`src/rtl/alu_pkg.sv`:
```
// alu_pkg: shared types for the host-side command issuer that feeds the
// ALU controller.
//   CMD_W          width of a controller command word
//   cmd_t          one command word
//   issuer_state_t issue sequencer states
package alu_pkg;

  localparam int CMD_W = 12;

  typedef logic [CMD_W-1:0] cmd_t;

  typedef enum logic [1:0] {
    IDLE  = 2'd0,
    ISSUE = 2'd1,
    WAIT  = 2'd2
  } issuer_state_t;

endpackage

```
`src/rtl/cmd_fifo.sv`:
```
// cmd_fifo: synchronous circular-buffer FIFO for command words.
// Ports:
//   clk, rst_n  clock, async active-low reset (pointers/flags only)
//   push, din   push request and data; taken if not full or popping now
//   pop         pop request; ignored when empty
//   head        word at the read pointer (valid when !empty)
//   drop        push request rejected this cycle
//   full, empty, count  registered occupancy after each edge
module cmd_fifo #(
  parameter int DEPTH = 8,
  parameter int W     = 12,
  localparam int AW   = $clog2(DEPTH),
  localparam int CW   = AW + 1
) (
  input  logic          clk,
  input  logic          rst_n,
  input  logic          push,
  input  logic [W-1:0]  din,
  input  logic          pop,
  output logic [W-1:0]  head,
  output logic          drop,
  output logic          full,
  output logic          empty,
  output logic [CW-1:0] count
);

  logic [W-1:0]  mem [DEPTH];
  logic [AW-1:0] wr_ptr, rd_ptr;
  logic          push_ok, pop_ok;
  logic [CW-1:0] count_nxt;

  // A pop in the same cycle frees a slot, so a push at full still fits.
  assign pop_ok    = pop && !empty;
  assign push_ok   = push && (!full || pop_ok);
  assign drop      = push && !push_ok;
  assign count_nxt = count + CW'(push_ok) - CW'(pop_ok);
  assign head      = mem[rd_ptr];

  // Storage carries no reset; only pointers and flags define validity.
  always_ff @(posedge clk) begin
    if (push_ok) mem[wr_ptr] <= din;
  end

  // Pointers wrap naturally: DEPTH is a power of two.
  always_ff @(posedge clk or negedge rst_n) begin
    if (!rst_n) begin
      wr_ptr <= '0;
      rd_ptr <= '0;
      count  <= '0;
      full   <= 1'b0;
      empty  <= 1'b1;
    end else begin
      if (push_ok) wr_ptr <= wr_ptr + AW'(1);
      if (pop_ok)  rd_ptr <= rd_ptr + AW'(1);
      count <= count_nxt;
      full  <= (count_nxt == CW'(DEPTH));
      empty <= (count_nxt == '0);
    end
  end

endmodule

```
`src/rtl/command_issuer.sv`:
```
// command_issuer: drains a host-loaded FIFO of command words into the ALU
// controller, one word per run strobe, strobes spaced GAP cycles apart.
// Ports:
//   clk, rst_n      clock, async active-low reset
//   wr_en, wr_cmd   host push
//   start           begin draining (ignored while busy)
//   command, run    word presented to the controller and its 1-cycle strobe
//   busy            sequencer not idle
//   done            1-cycle pulse when a drain (possibly empty) completes
//   full, empty, count  FIFO occupancy
//   overflow        1-cycle pulse the cycle after a push was dropped
module command_issuer #(
  parameter int DEPTH = 8,
  parameter int CMD_W = alu_pkg::CMD_W,
  parameter int GAP   = 4
) (
  input  logic                   clk,
  input  logic                   rst_n,
  input  logic                   wr_en,
  input  logic [CMD_W-1:0]       wr_cmd,
  input  logic                   start,
  output logic [CMD_W-1:0]       command,
  output logic                   run,
  output logic                   busy,
  output logic                   done,
  output logic                   full,
  output logic                   empty,
  output logic [$clog2(DEPTH):0] count,
  output logic                   overflow
);

  import alu_pkg::*;

  localparam int GW = $clog2(GAP + 1);

  issuer_state_t    state, nxt;
  logic [GW-1:0]    gap_cnt;
  logic             pop, drop, gap_end;
  logic [CMD_W-1:0] head;

  cmd_fifo #(.DEPTH(DEPTH), .W(CMD_W)) u_fifo (
    .clk   (clk),
    .rst_n (rst_n),
    .push  (wr_en),
    .din   (wr_cmd),
    .pop   (pop),
    .head  (head),
    .drop  (drop),
    .full  (full),
    .empty (empty),
    .count (count)
  );

  assign gap_end = (gap_cnt == GW'(1));
  assign busy    = (state != IDLE);

  always_ff @(posedge clk or negedge rst_n) begin
    if (!rst_n) state <= IDLE;
    else        state <= nxt;
  end

  // The empty check at gap_end sees the registered flag, so a word pushed
  // up to one cycle before it still joins the current drain.
  always_comb begin
    nxt = state;
    pop = 1'b0;
    case (state)
      IDLE:  if (start && !empty) nxt = ISSUE;
      ISSUE: begin
        pop = 1'b1;
        nxt = WAIT;
      end
      WAIT:  if (gap_end) nxt = empty ? IDLE : ISSUE;
      default: nxt = IDLE;
    endcase
  end

  // Loading GAP-1 as run rises and leaving WAIT at 1 puts the next
  // ISSUE GAP-1 cycles later, so strobes are exactly GAP apart.
  always_ff @(posedge clk or negedge rst_n) begin
    if (!rst_n) begin
      command  <= '0;
      run      <= 1'b0;
      done     <= 1'b0;
      overflow <= 1'b0;
      gap_cnt  <= '0;
    end else begin
      run      <= (state == ISSUE);
      overflow <= drop;
      done     <= (state == IDLE && start && empty) ||
                  (state == WAIT && gap_end && empty);
      if (state == ISSUE) begin
        command <= head;
        gap_cnt <= GW'(GAP - 1);
      end else if (state == WAIT && gap_cnt != '0) begin
        gap_cnt <= gap_cnt - GW'(1);
      end
    end
  end

endmodule

```
`config.mk`:
```
export PLATFORM = ihp-sg13g2
export DESIGN_NAME = command_issuer
export DESIGN_NICKNAME = d
export VERILOG_FILES = /design/src/rtl/alu_pkg.sv /design/src/rtl/cmd_fifo.sv /design/src/rtl/command_issuer.sv
export SDC_FILE = /design/constraint.sdc
export NUM_CORES = 1
export LEC_CHECK = 0
export BUFFER_PORTS_ARGS = -buffer_cell sg13g2_buf_2
export CAP_MARGIN = 15
export CORE_MARGIN = 35
export CORE_UTILIZATION = 55
export DETAILED_ROUTE_END_ITERATION = 6
export PLACE_DENSITY = 0.82
export SLEW_MARGIN = 10
export SYNTH_ARGS = -nofsm -noshare
export SYNTH_HDL_FRONTEND = slang
export SYNTH_SLANG_ARGS = --single-unit
```
`constraint.sdc`:
```
create_clock -name clk -period 2.5 [get_ports clk]
set_input_delay 0.5 -clock clk [delete_from_list [all_inputs] [get_ports clk]]
set_output_delay 0.5 -clock clk [all_outputs]
set_load 0.01 [all_outputs]
```
# Yosys cells after proc, flatten, opt, wreduce, memory -nomap -nowiden
# Memories as Yosys holds them, arrays and structs flattened. A register that Yosys moved wholly into a read port is not among the register bits.
# Cells that the tools add are included.
# Widths: inputs -> output; s select.
# word_totals
ff_bits	20
ram_bits	96
input_bits	16
output_inout_bits	22
word_cells	52
memories	1
# memory_table
name	depth	width	rd	rd_clocked_by_memory_dff	wr	line_no	source
u_fifo.mem	8	12	1	1	1	cmd_fifo.sv:27	logic [W-1:0] mem [DEPTH];
# op_classes
add_sub_neg	5
n_eq_ne	6
muxes	9
n_reduce_logical	21
# op_table
operator	n
$logic_and 1x1->1	9
$add 3x1->3 const B	2
$mux 3	2
$pmux 2 s3	1
$add 4x1->4	1
$eq 4x4->1 const B	1
$logic_not 1->1	4
$logic_not 4->1	1
$mux 1	4
$mux 2	2
$ne 2x2->1 const B	2
$reduce_bool 2->1	2
$sub 4x1->4	1
$eq 3x1->1 const B	1
$reduce_bool 3->1	1
$sub 3x1->3 const B	1
$eq 2x1->1 const B	1
$eq 2x2->1 const B	1
$logic_not 2->1	1
$logic_or 1x1->1	2
$reduce_and 2->1	1

# Depth between registers and ports, before layout
# Gate-level depths: netlist of the first run.
# logic_depth
word_depth	8
depth_mapped	8
mapped_depth_nobuf	4

# Hierarchy
# Synthesis of the first run repeated with hierarchy kept, for this count alone.
# unflattened
hier_cells	382
hier_area_um2	10606.9
# modules_own_cells
module	n_inst	cells_per_inst	area_each_um2	seq_area_each_um2
cmd_fifo	1	326	9128.2	5290.8
command_issuer	1	56	1478.7	979.8

# Worst setup path before layout of the first run
# Ideal clock, no wire load.
# synth_path
path_type	input to register
startpoint	input wr_en
endpoint	memory u_fifo.mem[4][10]
setup_time_ps	122
t_arrival_ps	1360
required_ps	2378
path_slack_ps	1018
path_stages	7
path_buffers	3
cell_sequence	buf_1 inv_1 a21o_1 buf_2 nor4_2 buf_4 mux2_1
# synth_between
elab_chain_cells	3
# synth_lines
element	line_no	source
from (decl)	command_issuer.sv:19	input logic wr_en,
$logic_and 1x1->1	cmd_fifo.sv:34	assign push_ok = push && (!full || pop_ok);
$mux 1	cmd_fifo.sv:41	if (push_ok) mem[wr_ptr] <= din;
$mux 1 (not written as such)	cmd_fifo.sv:41	
to (decl)	cmd_fifo.sv:27	
# Every way passes these cells.

# Worst setup path after layout of the first run
# layout_path
startpoint	register state[0]
endpoint	memory u_fifo.mem[4][4]
# layout_between
elab_chain_cells	7
# layout_lines
element	line_no	source
from (decl)	command_issuer.sv:36	issuer_state_t state, nxt;
from (signal assigned)	command_issuer.sv:59	else state <= nxt;
$eq 2x1->1	command_issuer.sv:67	case (state)
$mux 1	command_issuer.sv:67	
$logic_and 1x1->1	cmd_fifo.sv:33	assign pop_ok = pop && !empty;
$logic_or 1x1->1	cmd_fifo.sv:34	
$logic_and 1x1->1	cmd_fifo.sv:34	
$mux 1	cmd_fifo.sv:41	
$mux 1 (not written as such)	cmd_fifo.sv:41	
# Every way passes these cells.

==> impl_results.md, run 1 <==
- Total number of vias: 3491
- Yosys warns: 1
- Power per Cell Area: 673.0 mW/mm2
- Achievable Freq: 0.5704 GHz
- Vias in the first global route: 3786
- CP endpoint kind: register
- I/O Buffers: 37
- Syn-to-layout area delta: 16.58%
- Clk sink count: 128
- CP Max Fanout: 7
- Width of the die: 208.5 um
- Commonest non-fill, non-tap cells in the layout: 128 x dfrbpq_1, 99 x mux2_1, 96 x tiehi
- Mapped Cells: 413
- Worst R2R Path Depth: 5
- Max_cap viols: 0
- Grt Metal4 use: 0.08118%
- Grt ovf: 0
- Violated checks: fanout limit
- CTS clk-pin slew, worst paths: 40 ps
- Die Height: 208.5 um
- Clk pwr share: 18.3%
- Fraction of layout cells with a size suffix above 1: 16.04%
- Max-fanout violation count: 1
- Fin. max-slew vios: 0
- Placed Area: 0.01144 mm2
- Crit path time final: 1753 ps
- Sequential cell area: 0.006271 mm2
- Critical Path RT: 2800 ps
- Cell count after placement: 537
- Synth Flop Type: dfrbpq_1
- Fin cells: 586
- Seq pwr share: 55.0%
- Post-layout util: 67.24%
- Unique masters post-synth: 27
- Switch share: 22.41%
- N_diodes: 0
- Fin Setup TNS: 0 ps
- Clock Skew: 7.206 ps
- Tap Cells: 0
- First-pass GRT wire length: 26.76 mm
- IO Count: 38
- Setup repair after global routing missed its margin: false
- Via density: 5.957
- Register bit total from synthesis: 128
- Avg Synthesized Cell Area: 25.54 um2
- Final ANT Viol Nets: 0
- # rows: 35
- Fillers: 780
- Pin count of the biggest net entering global routing: 17
- DIE AREA: 0.04347 mm2
- Arr. time, crit path: 2050 ps
- Final setup violation count: 0
- WHS: 266.8 ps
- DP HPWL: 12.54 mm
- Mapped cell area: 0.01055 mm2
- Initial antenna violation count: 0
- CTS tree: built
- Clk buf depth: 3
- Worst setup SP type: register
- Setup bufs post-CTS: 0
- Slew margin rel.: 80.94%
- Drt wl/cell: 29.50 um
- GRT Metal2 Usage: 13.14%
- Post-synthesis sequential area ratio: 59.44%
- GR peak layer: Metal2
- Design area: 0.01230 mm2
- Fin nets: 604
- Hold Vio Cnt, Final: 0
- Status: complete, but fails checks
- Leakage power: 463.8 nW
- Routing usage on Metal3: 9.020%
- Portion of total power attributed to combinational logic: 26.6%
- All-Layer GR Usage: 5.455%
- VDD IR max: 8.308 mV
- Starting Density: 57.68%
- Psw: 1.855 mW
- Final wirelength: 17.29 mm
- Min-Delay Path Class: input pin to asynchronous set/reset pin
- Clock Tree Root: buf_4
- Slew @ Worst Pin: 477.8 ps
- Cts repair resizes: 0
- # hold bufs at CTS: 0
- DRT iter0 DRCs: 172
- Drt first pass iters: 4
- Multi-input logic area: 0.003845 mm2
- Placer congestion estimate: 0.5022
- Reg-to-reg startpoint: state[0]
- Period Utilization, post-route: 70.13%
- Core Region: 0.01829 mm2
- Leading cell type in the layout, fill and taps excluded: dfrbpq_1
- P_int: 6.421 mW
- Crit. Startpoint: state[0]
- CTS buffer count: 49
- H-tree depth: 5
- Worst-Skew Late Latency: 430 ps
- Crit Path Class: register to register
- DRC: 0
final cells by class:
| type | instances | area share, % |
|---|---|---|
| Sequential cell | 128 | 50.99 |
| Tie cell | 96 | 5.665 |
| Multi-Input combinational cell | 235 | 31.26 |
| Clock buffer | 49 | 6.964 |
| Timing Repair Buffer | 70 | 4.765 |
| Inverter | 8 | 0.3541 |
path summary, 6_finish.rpt:
kind | endpoint | slack, ps
hold reg to reg | u_fifo.wr_ptr[2] | 290
hold / removal | u_fifo.count[2] | 270
setup / recovery | u_fifo.mem[4][4] | 750
min in group clk | overflow | 280
max in group asynchronous | u_fifo.wr_ptr[1] | 1570
setup reg to reg | u_fifo.mem[4][4] | 750
metrics by stage:
| step | setup WS [ps] | power, mW |
|---|---|---|
| after detailed placement | 592.6 | 6.798 |
| after floorplan | 1018 | 6.199 |
| final | 746.8 | 8.277 |
| after global placement | 631.5 | 6.694 |
| after global routing | 615.1 | 8.666 |
| after CTS | 740.2 | 8.322 |
power groups by stage:
stage / registers, mW / logic, mW / clock network (mW)
2_1_floorplan: 4.43 / 1.77 / 0
3_3_place_gp: 4.55 / 2.15 / 0
5_1_grt: 4.64 / 2.40 / 1.63
4_1_cts: 4.56 / 2.24 / 1.53
3_5_place_dp: 4.59 / 2.21 / 0
6_report: 4.55 / 2.21 / 1.52
flip-flops by register name, indices dropped and copies added (netlist names):
register,count
command,12
overflow,1
u_fifo.count,4
gap_cnt,3
u_fifo.full,1
u_fifo.mem,96
u_fifo.wr_ptr,3
state,2
u_fifo.empty,1
done,1
u_fifo.rd_ptr,3
run,1
critical path, stage by stage (launching register included):
cell	delay (ps)
dfrbpq_1	250
nand3b_1	190
a21o_1	240
nor4_2	400
buf_1	330
mux2_1	220
kinds of logic (layout without fill, tap and decap cells):
group	count (synthesis)	count (layout)	share of synthesized area, %
muxes	123	123	25.70
buffers and inverters	49	127	4.042
and+or+nand+nor	68	68	6.278
DFF	128	128	59.44
other	1	96	0.06880
xor gates and xnor gates	10	10	1.376
AOI/OAI and AO/OA	34	34	3.095
layer usage:
| metal | wire length, um | vias up |
|---|---|---|
| Metal5 | 0 | - |
| Metal4 | 384 | 0 |
| Metal3 | 7899 | 45 |
| Metal2 | 9005 | 1585 |
| Metal1 | - | 1861 |
Yosys cell counts (4+ instances only):
cell / n / area (um2)
dfrbpq_1: 128 / 6271
mux2_1: 99 / 1796
a21oi_1: 28 / 254.0
buf_1: 27 / 196.0
mux4_1: 24 / 914.5
nor2_1: 17 / 123.4
nor2b_1: 14 / 127.0
buf_4: 11 / 159.7
xnor2_1: 10 / 145.2
inv_1: 8 / 43.55
nand2b_1: 6 / 54.43
nand4_1: 5 / 54.43
nor3_1: 5 / 45.36
and2_1: 4 / 36.29
nor4_2: 4 / 87.09
Note: power is estimated with default switching activity, not from simulation.
==> run 2, diff against run 1 <==
- ABC_AREA: unset -> 1
- CORE_UTILIZATION: 55 -> 54
- PLACE_DENSITY: 0.82 -> 0.84
- clock period: 2.5 -> 1.6 ns (I/O delays scaled with it)
==> impl_results.md, run 2 <==
- Status: complete, but fails checks
- Violated checks: fanout limit
- Worst setup SP type: register
- Hold depth: 3
- Grt ovf: 0 (unchanged)
- Via density: 6.046 (+1.5%)
- N_diodes: 0 (unchanged)
- DP HPWL: 15.52 mm (+24%)
- Hold Vio Cnt, Final: 0 (unchanged)
- Biggest regs: u_fifo.mem x96, command x12, u_fifo.count x4
- Critical Path RT: 1830 ps (-970 ps)
- Power per Cell Area: 1075 mW/mm2 (+60%)
- Period Utilization, post-route: 90.80% (+21 points)
- Setup bufs post-CTS: 0 (unchanged)
- Worst R2R End: u_fifo.mem[0][10]
- Avg Synthesized Cell Area: 16.69 um2 (-35%)
- Worst reg2reg setup slack: 150 ps (-600 ps)
- Tap Cells: 0 (unchanged)
- Unique masters post-synth: 27 (unchanged)
- Arr. time, crit path: 1680 ps (-370 ps)
- Worst hold start: wr_en
- First-pass GRT wire length: 33.56 mm (+25%)
- Pin count of the biggest net entering global routing: 17 (unchanged)
- Top reg by flops: u_fifo.mem
- Multi-input logic area: 0.003785 mm2 (-1.6%)
- CTS buffer count: 49 (unchanged)
- Reg-to-reg startpoint: u_fifo.empty
- Initial antenna violation count: 0 (unchanged)
- Placer congestion estimate: 0.4809 (-4.2%)
- Metal4 Routed Length: 1.442 mm (+280%)
- Total number of vias: 5097 (+46%)
- Worst-Skew Late Latency: 370 ps (-60 ps)
- Max_cap viols: 0 (unchanged)
- Syn-to-layout area delta: 23.94%
- Crit path time final: 1453 ps (-300.4 ps)
- Leading cell type in the layout, fill and taps excluded: nand2_1
- H-tree depth: 5 (unchanged)
- Fin nets: 861 (+43%)
- Width of the die: 210.9 um (+1.1%)
- Fraction of layout cells with a size suffix above 1: 13.40% (-2.6 points)
- Synth top area share: 58.52% (-0.92 points)
- Clk buf depth: 3 (unchanged)
- Post-synthesis sequential area ratio: 58.52% (-0.92 points)
- VDD IR max: 17.28 mV (+110%)
- Worst R2R Path Depth: 8 (+3)
- Min-Delay Path Class: input pin to register
- CP endpoint kind: register
- Mapped cell area: 0.01072 mm2 (+1.6%)
- # hold bufs at CTS: 0 (unchanged)
- Design area: 0.01328 mm2 (+8.0%)
- Slew margin rel.: 83.54% (+2.6 points)
- DIE AREA: 0.04447 mm2 (+2.3%)
- CTS tree: built
- Clock Tree Root: buf_8
- Achievable Freq: 0.6883 GHz (+21%)
- Post-synth top area cell: dfrbpq_1
- Cts repair resizes: 0 (unchanged)
- Setup repair after global routing missed its margin: false
- CP Max Fanout: 8 (+1)
- Slew @ Worst Pin: 412.7 ps (-65.14 ps)
- Die Height: 210.9 um (+1.1%)
- Mapped Cells: 642 (+55%)
- Synth top cells by count: 131 x nand2_1, 128 x dfrbpq_1, 114 x o21ai_1
- DRC: 0 (unchanged)
- Commonest non-fill, non-tap cells in the layout: 131 x nand2_1, 128 x dfrbpq_1, 114 x o21ai_1
- Starting Density: 55.99% (-1.7 points)
- Clock Skew: 9.192 ps (+1.986 ps)
- Synth top area cells: dfrbpq_1 59%, o21ai_1 9.7%, nand2_1 8.9%
- IO Count: 38 (unchanged)
- Final wirelength: 21.76 mm (+26%)
- CTS clk-pin slew, worst paths: 20 ps (-20 ps)
- Yosys warns: 1 (unchanged)
- Worst hold path endpoint: overflow
- Placed Area: 0.01176 mm2 (+2.7%)
- Max-fanout violation count: 1 (unchanged)
- Wire length on Metal2: 11.61 mm (+29%)
- Most frequent cell after synthesis: nand2_1
- Metal3 wire length: 8.671 mm (+9.8%)
- Fillers: 844 (+8.2%)
- Synth Flop Type: dfrbpq_1
- Drt wl/cell: 25.81 um (-13%)
- # rows: 36 (+2.9%)
- All-Layer GR Usage: 6.477% (+1.0 points)
- I/O Buffers: 37 (unchanged)
- Clk sink count: 128 (unchanged)
- Vias in the first global route: 4983 (+32%)
- Register bit total from synthesis: 128 (unchanged)
- DRT iter0 DRCs: 367 (+110%)
- Largest register FFs: 96 (unchanged)
- Leakage power: 469.7 nW (+1.3%)
- Sequential cell area: 0.006271 mm2 (unchanged)
- Final setup violation count: 0 (unchanged)
- Fin. max-slew vios: 0 (unchanged)
- Drt first pass iters: 4 (unchanged)
- Final ANT Viol Nets: 0 (unchanged)
- Core Region: 0.01914 mm2 (+4.6%)
- Crit Path Class: register to register
- Fin Setup TNS: 0 ps (unchanged)
- Total Power: 14.27 mW (+72%)
-- run 2: cell count changes after synthesis, sizes merged, moves of 4 or more --
cell,before,now
a22oi,3,10
nand3,3,67
nand2b,6,45
inv,8,45
mux2,99,0
nor4,6,0
nand4,5,1
nand2,2,145
nor2b,14,2
buf,41,36
a21oi,29,16
mux4,24,0
o21ai,0,114
-- run 2: how the worst max path moves through the flow --
stage | from | endpoint | slack, ps | cells past startpoint
finish | u_fifo.empty | u_fifo.mem[0][10] | 150 | 8
global route | u_fifo.empty | u_fifo.mem[0][10] | 30 | 8
CTS | state[1] | u_fifo.mem[1][6] | 100 | 8
detailed placement | u_fifo.empty | u_fifo.mem[1][6] | 120 | 7
global placement | u_fifo.empty | u_fifo.mem[1][10] | 210 | 7
floorplan | u_fifo.empty | u_fifo.mem[1][0] | 490 | 9
-- run 2: metrics by stage --
stage / utilization [%] / worst slack [ps] / instances / hold WS, ps
floorplan: - / 491.4 / 737 / 264.2
global placement: 61.42 / 207.8 / 792 / 275.1
detailed placement: 61.42 / 118.6 / 792 / 278.9
CTS: 69.28 / 101.3 / 841 / 172.0
global route: 69.40 / 27.88 / 843 / 192.2
finish: 69.40 / 147.2 / 843 / 176.1
-- run 2: kinds of logic after synthesis --
| kind of cell | count (synthesis) | share of synthesized area (%) |
|---|---|---|
| and+or+nand+nor | 281 | 21.78 |
| AOI/OAI and AO/OA | 143 | 12.46 |
| DFF | 128 | 58.52 |
| buffers and inverters | 81 | 6.096 |
| xor gates and xnor gates | 8 | 1.084 |
| other | 1 | 0.06773 |
-- run 2: area by class of cell --
class / count / area share (%)
Sequential cell: 128 / 47.21
Multi-Input combinational cell: 432 / 28.50
Tie cell: 96 / 5.246
Clock buffer: 49 / 11.33
Timing Repair Buffer: 93 / 5.820
Inverter: 45 / 1.899
-- run 2: report_power, final --
| group | switching, mW | internal (mW) | total, mW |
|---|---|---|---|
| Clock | 1.19 | 2.96 | 4.15 |
| Sequential | 0.535 | 6.29 | 6.82 |
| Combinational | 2.04 | 1.26 | 3.31 |
| Total | 3.77 | 10.5 | 14.3 |
-- run 2: worst max-delay path, cell delays in order (launching register included) --
cell and delay [ps]:
dfrbpq_1 230, nand3_1 190, a21oi_2 150, nand2_1 120, nor2_2 110, nand2_2 170, buf_1 190, nand2_1 90
o21ai_1 80
-- run 2: layer usage --
layer | GRT usage (%) | share of wire (%) | vias up
Metal1 | - | - | 2537
Metal2 | 17.29 | 53 | 2353
Metal5 | 0 | 0.18 | -
Metal4 | 0.2114 | 6.6 | 3
Metal3 | 9.251 | 40 | 204
==> run 3, diff against run 2 <==
- CTS_CLUSTER_SIZE: unset -> 6
- PLACE_DENSITY: 0.84 -> 0.76
==> impl_results.md, run 3 (synthesized netlist as in run 2, its figures left out) <==
- Status: complete, but fails checks
- Violated checks: fanout limit
- Arr. time, crit path: 1600 ps (-80 ps)
- N_diodes: 0 (unchanged)
- DRC: 0 (unchanged)
- Via density: 5.832 (-3.6%)
- H-tree depth: 5 (unchanged)
- Worst R2R End: u_fifo.mem[4][10]
- Critical Path RT: 1820 ps (about the same)
- I/O Buffers: 37 (unchanged)
- Die Height: 210.9 um (unchanged)
- Clock Tree Root: buf_8
- Total number of vias: 4916 (-3.6%)
- Worst hold path endpoint: overflow
- Core Region: 0.01914 mm2 (unchanged)
- DRT iter0 DRCs: 352 (-4.1%)
- Drt first pass iters: 5 (+1)
- Leading cell type in the layout, fill and taps excluded: nand2_1
- Worst-Skew Late Latency: 370 ps (about the same)
- Tap Cells: 0 (unchanged)
- Min-Delay Path Class: input pin to register
- Placer congestion estimate: 0.4893 (+1.7%)
- Slew @ Worst Pin: 433.9 ps (+21.21 ps)
- Worst reg2reg setup slack: 220 ps (+80 ps)
- Slew margin rel.: 82.70% (-0.85 points)
- Leakage power: 463.6 nW (-1.3%)
- Reg-to-reg startpoint: u_fifo.empty
- Syn-to-layout area delta: 24.06% (about the same)
- Setup repair after global routing missed its margin: false
- Width of the die: 210.9 um (unchanged)
- Drt wl/cell: 24.88 um (-3.6%)
- Worst hold start: wr_en
- CTS clk-pin slew, worst paths: 20 ps (about the same)
- Crit Path Class: register to register
- Fin. max-slew vios: 0 (unchanged)
- # hold bufs at CTS: 0 (unchanged)
- Post-layout util: 69.46% (about the same)
- Worst setup SP type: register
- DP HPWL: 15.44 mm (-0.54%)
- Pin count of the biggest net entering global routing: 17 (unchanged)
- # rows: 36 (unchanged)
- Hold depth: 3 (unchanged)
- Top reg by flops: u_fifo.mem
- Clk sink count: 128 (unchanged)
- CTS tree: built
- Max-fanout violation count: 1 (unchanged)
- Achievable Freq: 0.7261 GHz (+5.5%)
- Fin nets: 861 (unchanged)
- IO Count: 38 (unchanged)
- Power per Cell Area: 1066 mW/mm2 (-0.85%)
- CTS buffer count: 49 (unchanged)
- First-pass GRT wire length: 32.75 mm (-2.4%)
- Cts repair resizes: 0 (unchanged)
- Initial antenna violation count: 0 (unchanged)
- Commonest non-fill, non-tap cells in the layout: 131 x nand2_1, 128 x dfrbpq_1, 114 x o21ai_1
- Clk buf depth: 3 (unchanged)
- All-Layer GR Usage: 6.286% (-0.19 points)
- Clock Skew: 7.463 ps (-1.729 ps)
- Final wirelength: 20.98 mm (-3.6%)
- Worst R2R Path Depth: 5 (-3)
- DIE AREA: 0.04447 mm2 (unchanged)
- CP endpoint kind: register
- Fraction of layout cells with a size suffix above 1: 13.88% (+0.47 points)
- Vias in the first global route: 4928 (-1.1%)
- Crit path time final: 1377 ps (-75.64 ps)
- Fin Setup TNS: 0 ps (unchanged)
- Setup bufs post-CTS: 0 (unchanged)
- Hold Vio Cnt, Final: 0 (unchanged)
- CP Max Fanout: 8 (unchanged)
- Final setup violation count: 0 (unchanged)
- Biggest regs: u_fifo.mem x96, command x12, u_fifo.count x4
- Max_cap viols: 0 (unchanged)
- Grt ovf: 0 (unchanged)
- Period Utilization, post-route: 86.07% (-4.7 points)
- Starting Density: 55.99% (unchanged)
- Largest register FFs: 96 (unchanged)
- VDD IR max: 33.93 mV (+96%)
- Final ANT Viol Nets: 0 (unchanged)
-- run 3: how the worst max path moves through the flow --
stage                  from                 to  slack, ps  cells after the start
5_1_grt        u_fifo.empty       u_fifo.empty         80                      9
6_report       u_fifo.empty  u_fifo.mem[4][10]        220                      5
4_1_cts        u_fifo.empty   u_fifo.mem[1][0]         70                      7
2_1_floorplan  u_fifo.empty   u_fifo.mem[1][0]        490                      9
3_5_place_dp   u_fifo.empty   u_fifo.mem[1][0]         90                      7
3_3_place_gp   u_fifo.empty  u_fifo.mem[1][10]        180                      8
-- run 3: through the flow --
step	setup slack (ps)	cell area [um2]	cells	hold slack, ps	power [mW]
2_1_floorplan	491.4	11410	737	264.2	8.977
3_3_place_gp	175.3	11780	793	276.1	9.827
3_5_place_dp	91.72	11780	793	279.7	10.01
4_1_cts	74.75	13280	842	131.9	14.19
5_1_grt	83.29	13290	843	139.1	14.85
6_report	222.9	13290	843	149.1	14.17
-- run 3: layer usage --
metal,part of all wire (%),vias up,wire length (um),GRT usage (%)
Metal1,-,2540,-,-
Metal2,51,2224,10710,15.15
Metal3,45,150,9418,10.34
Metal4,4.0,2,844,0.1249
Metal5,0.014,-,3,0
-- run 3: layout make-up --
cell class | count | area (um2)
clock buffer | 49 | 1504
sequential | 128 | 6271
fill | 861 | 5844
tie | 96 | 696.7
multi-input combinational | 432 | 3785
inverter | 45 | 252.2
timing repair buffer | 93 | 785.6
-- run 3: report_power, final --
part | internal, mW | switching [mW] | total, mW
clock network | 2.96 | 1.17 | 4.12
logic | 1.26 | 1.98 | 3.24
registers | 6.29 | 0.514 | 6.80
total | 10.5 | 3.66 | 14.2
-- run 3: critical path, cell delays in order (launching register included) --
cell      delay (ps)
dfrbpq_1         220
nand3_1          180
a21oi_2          130
nand3_1          390
buf_4            200
o21ai_1          110
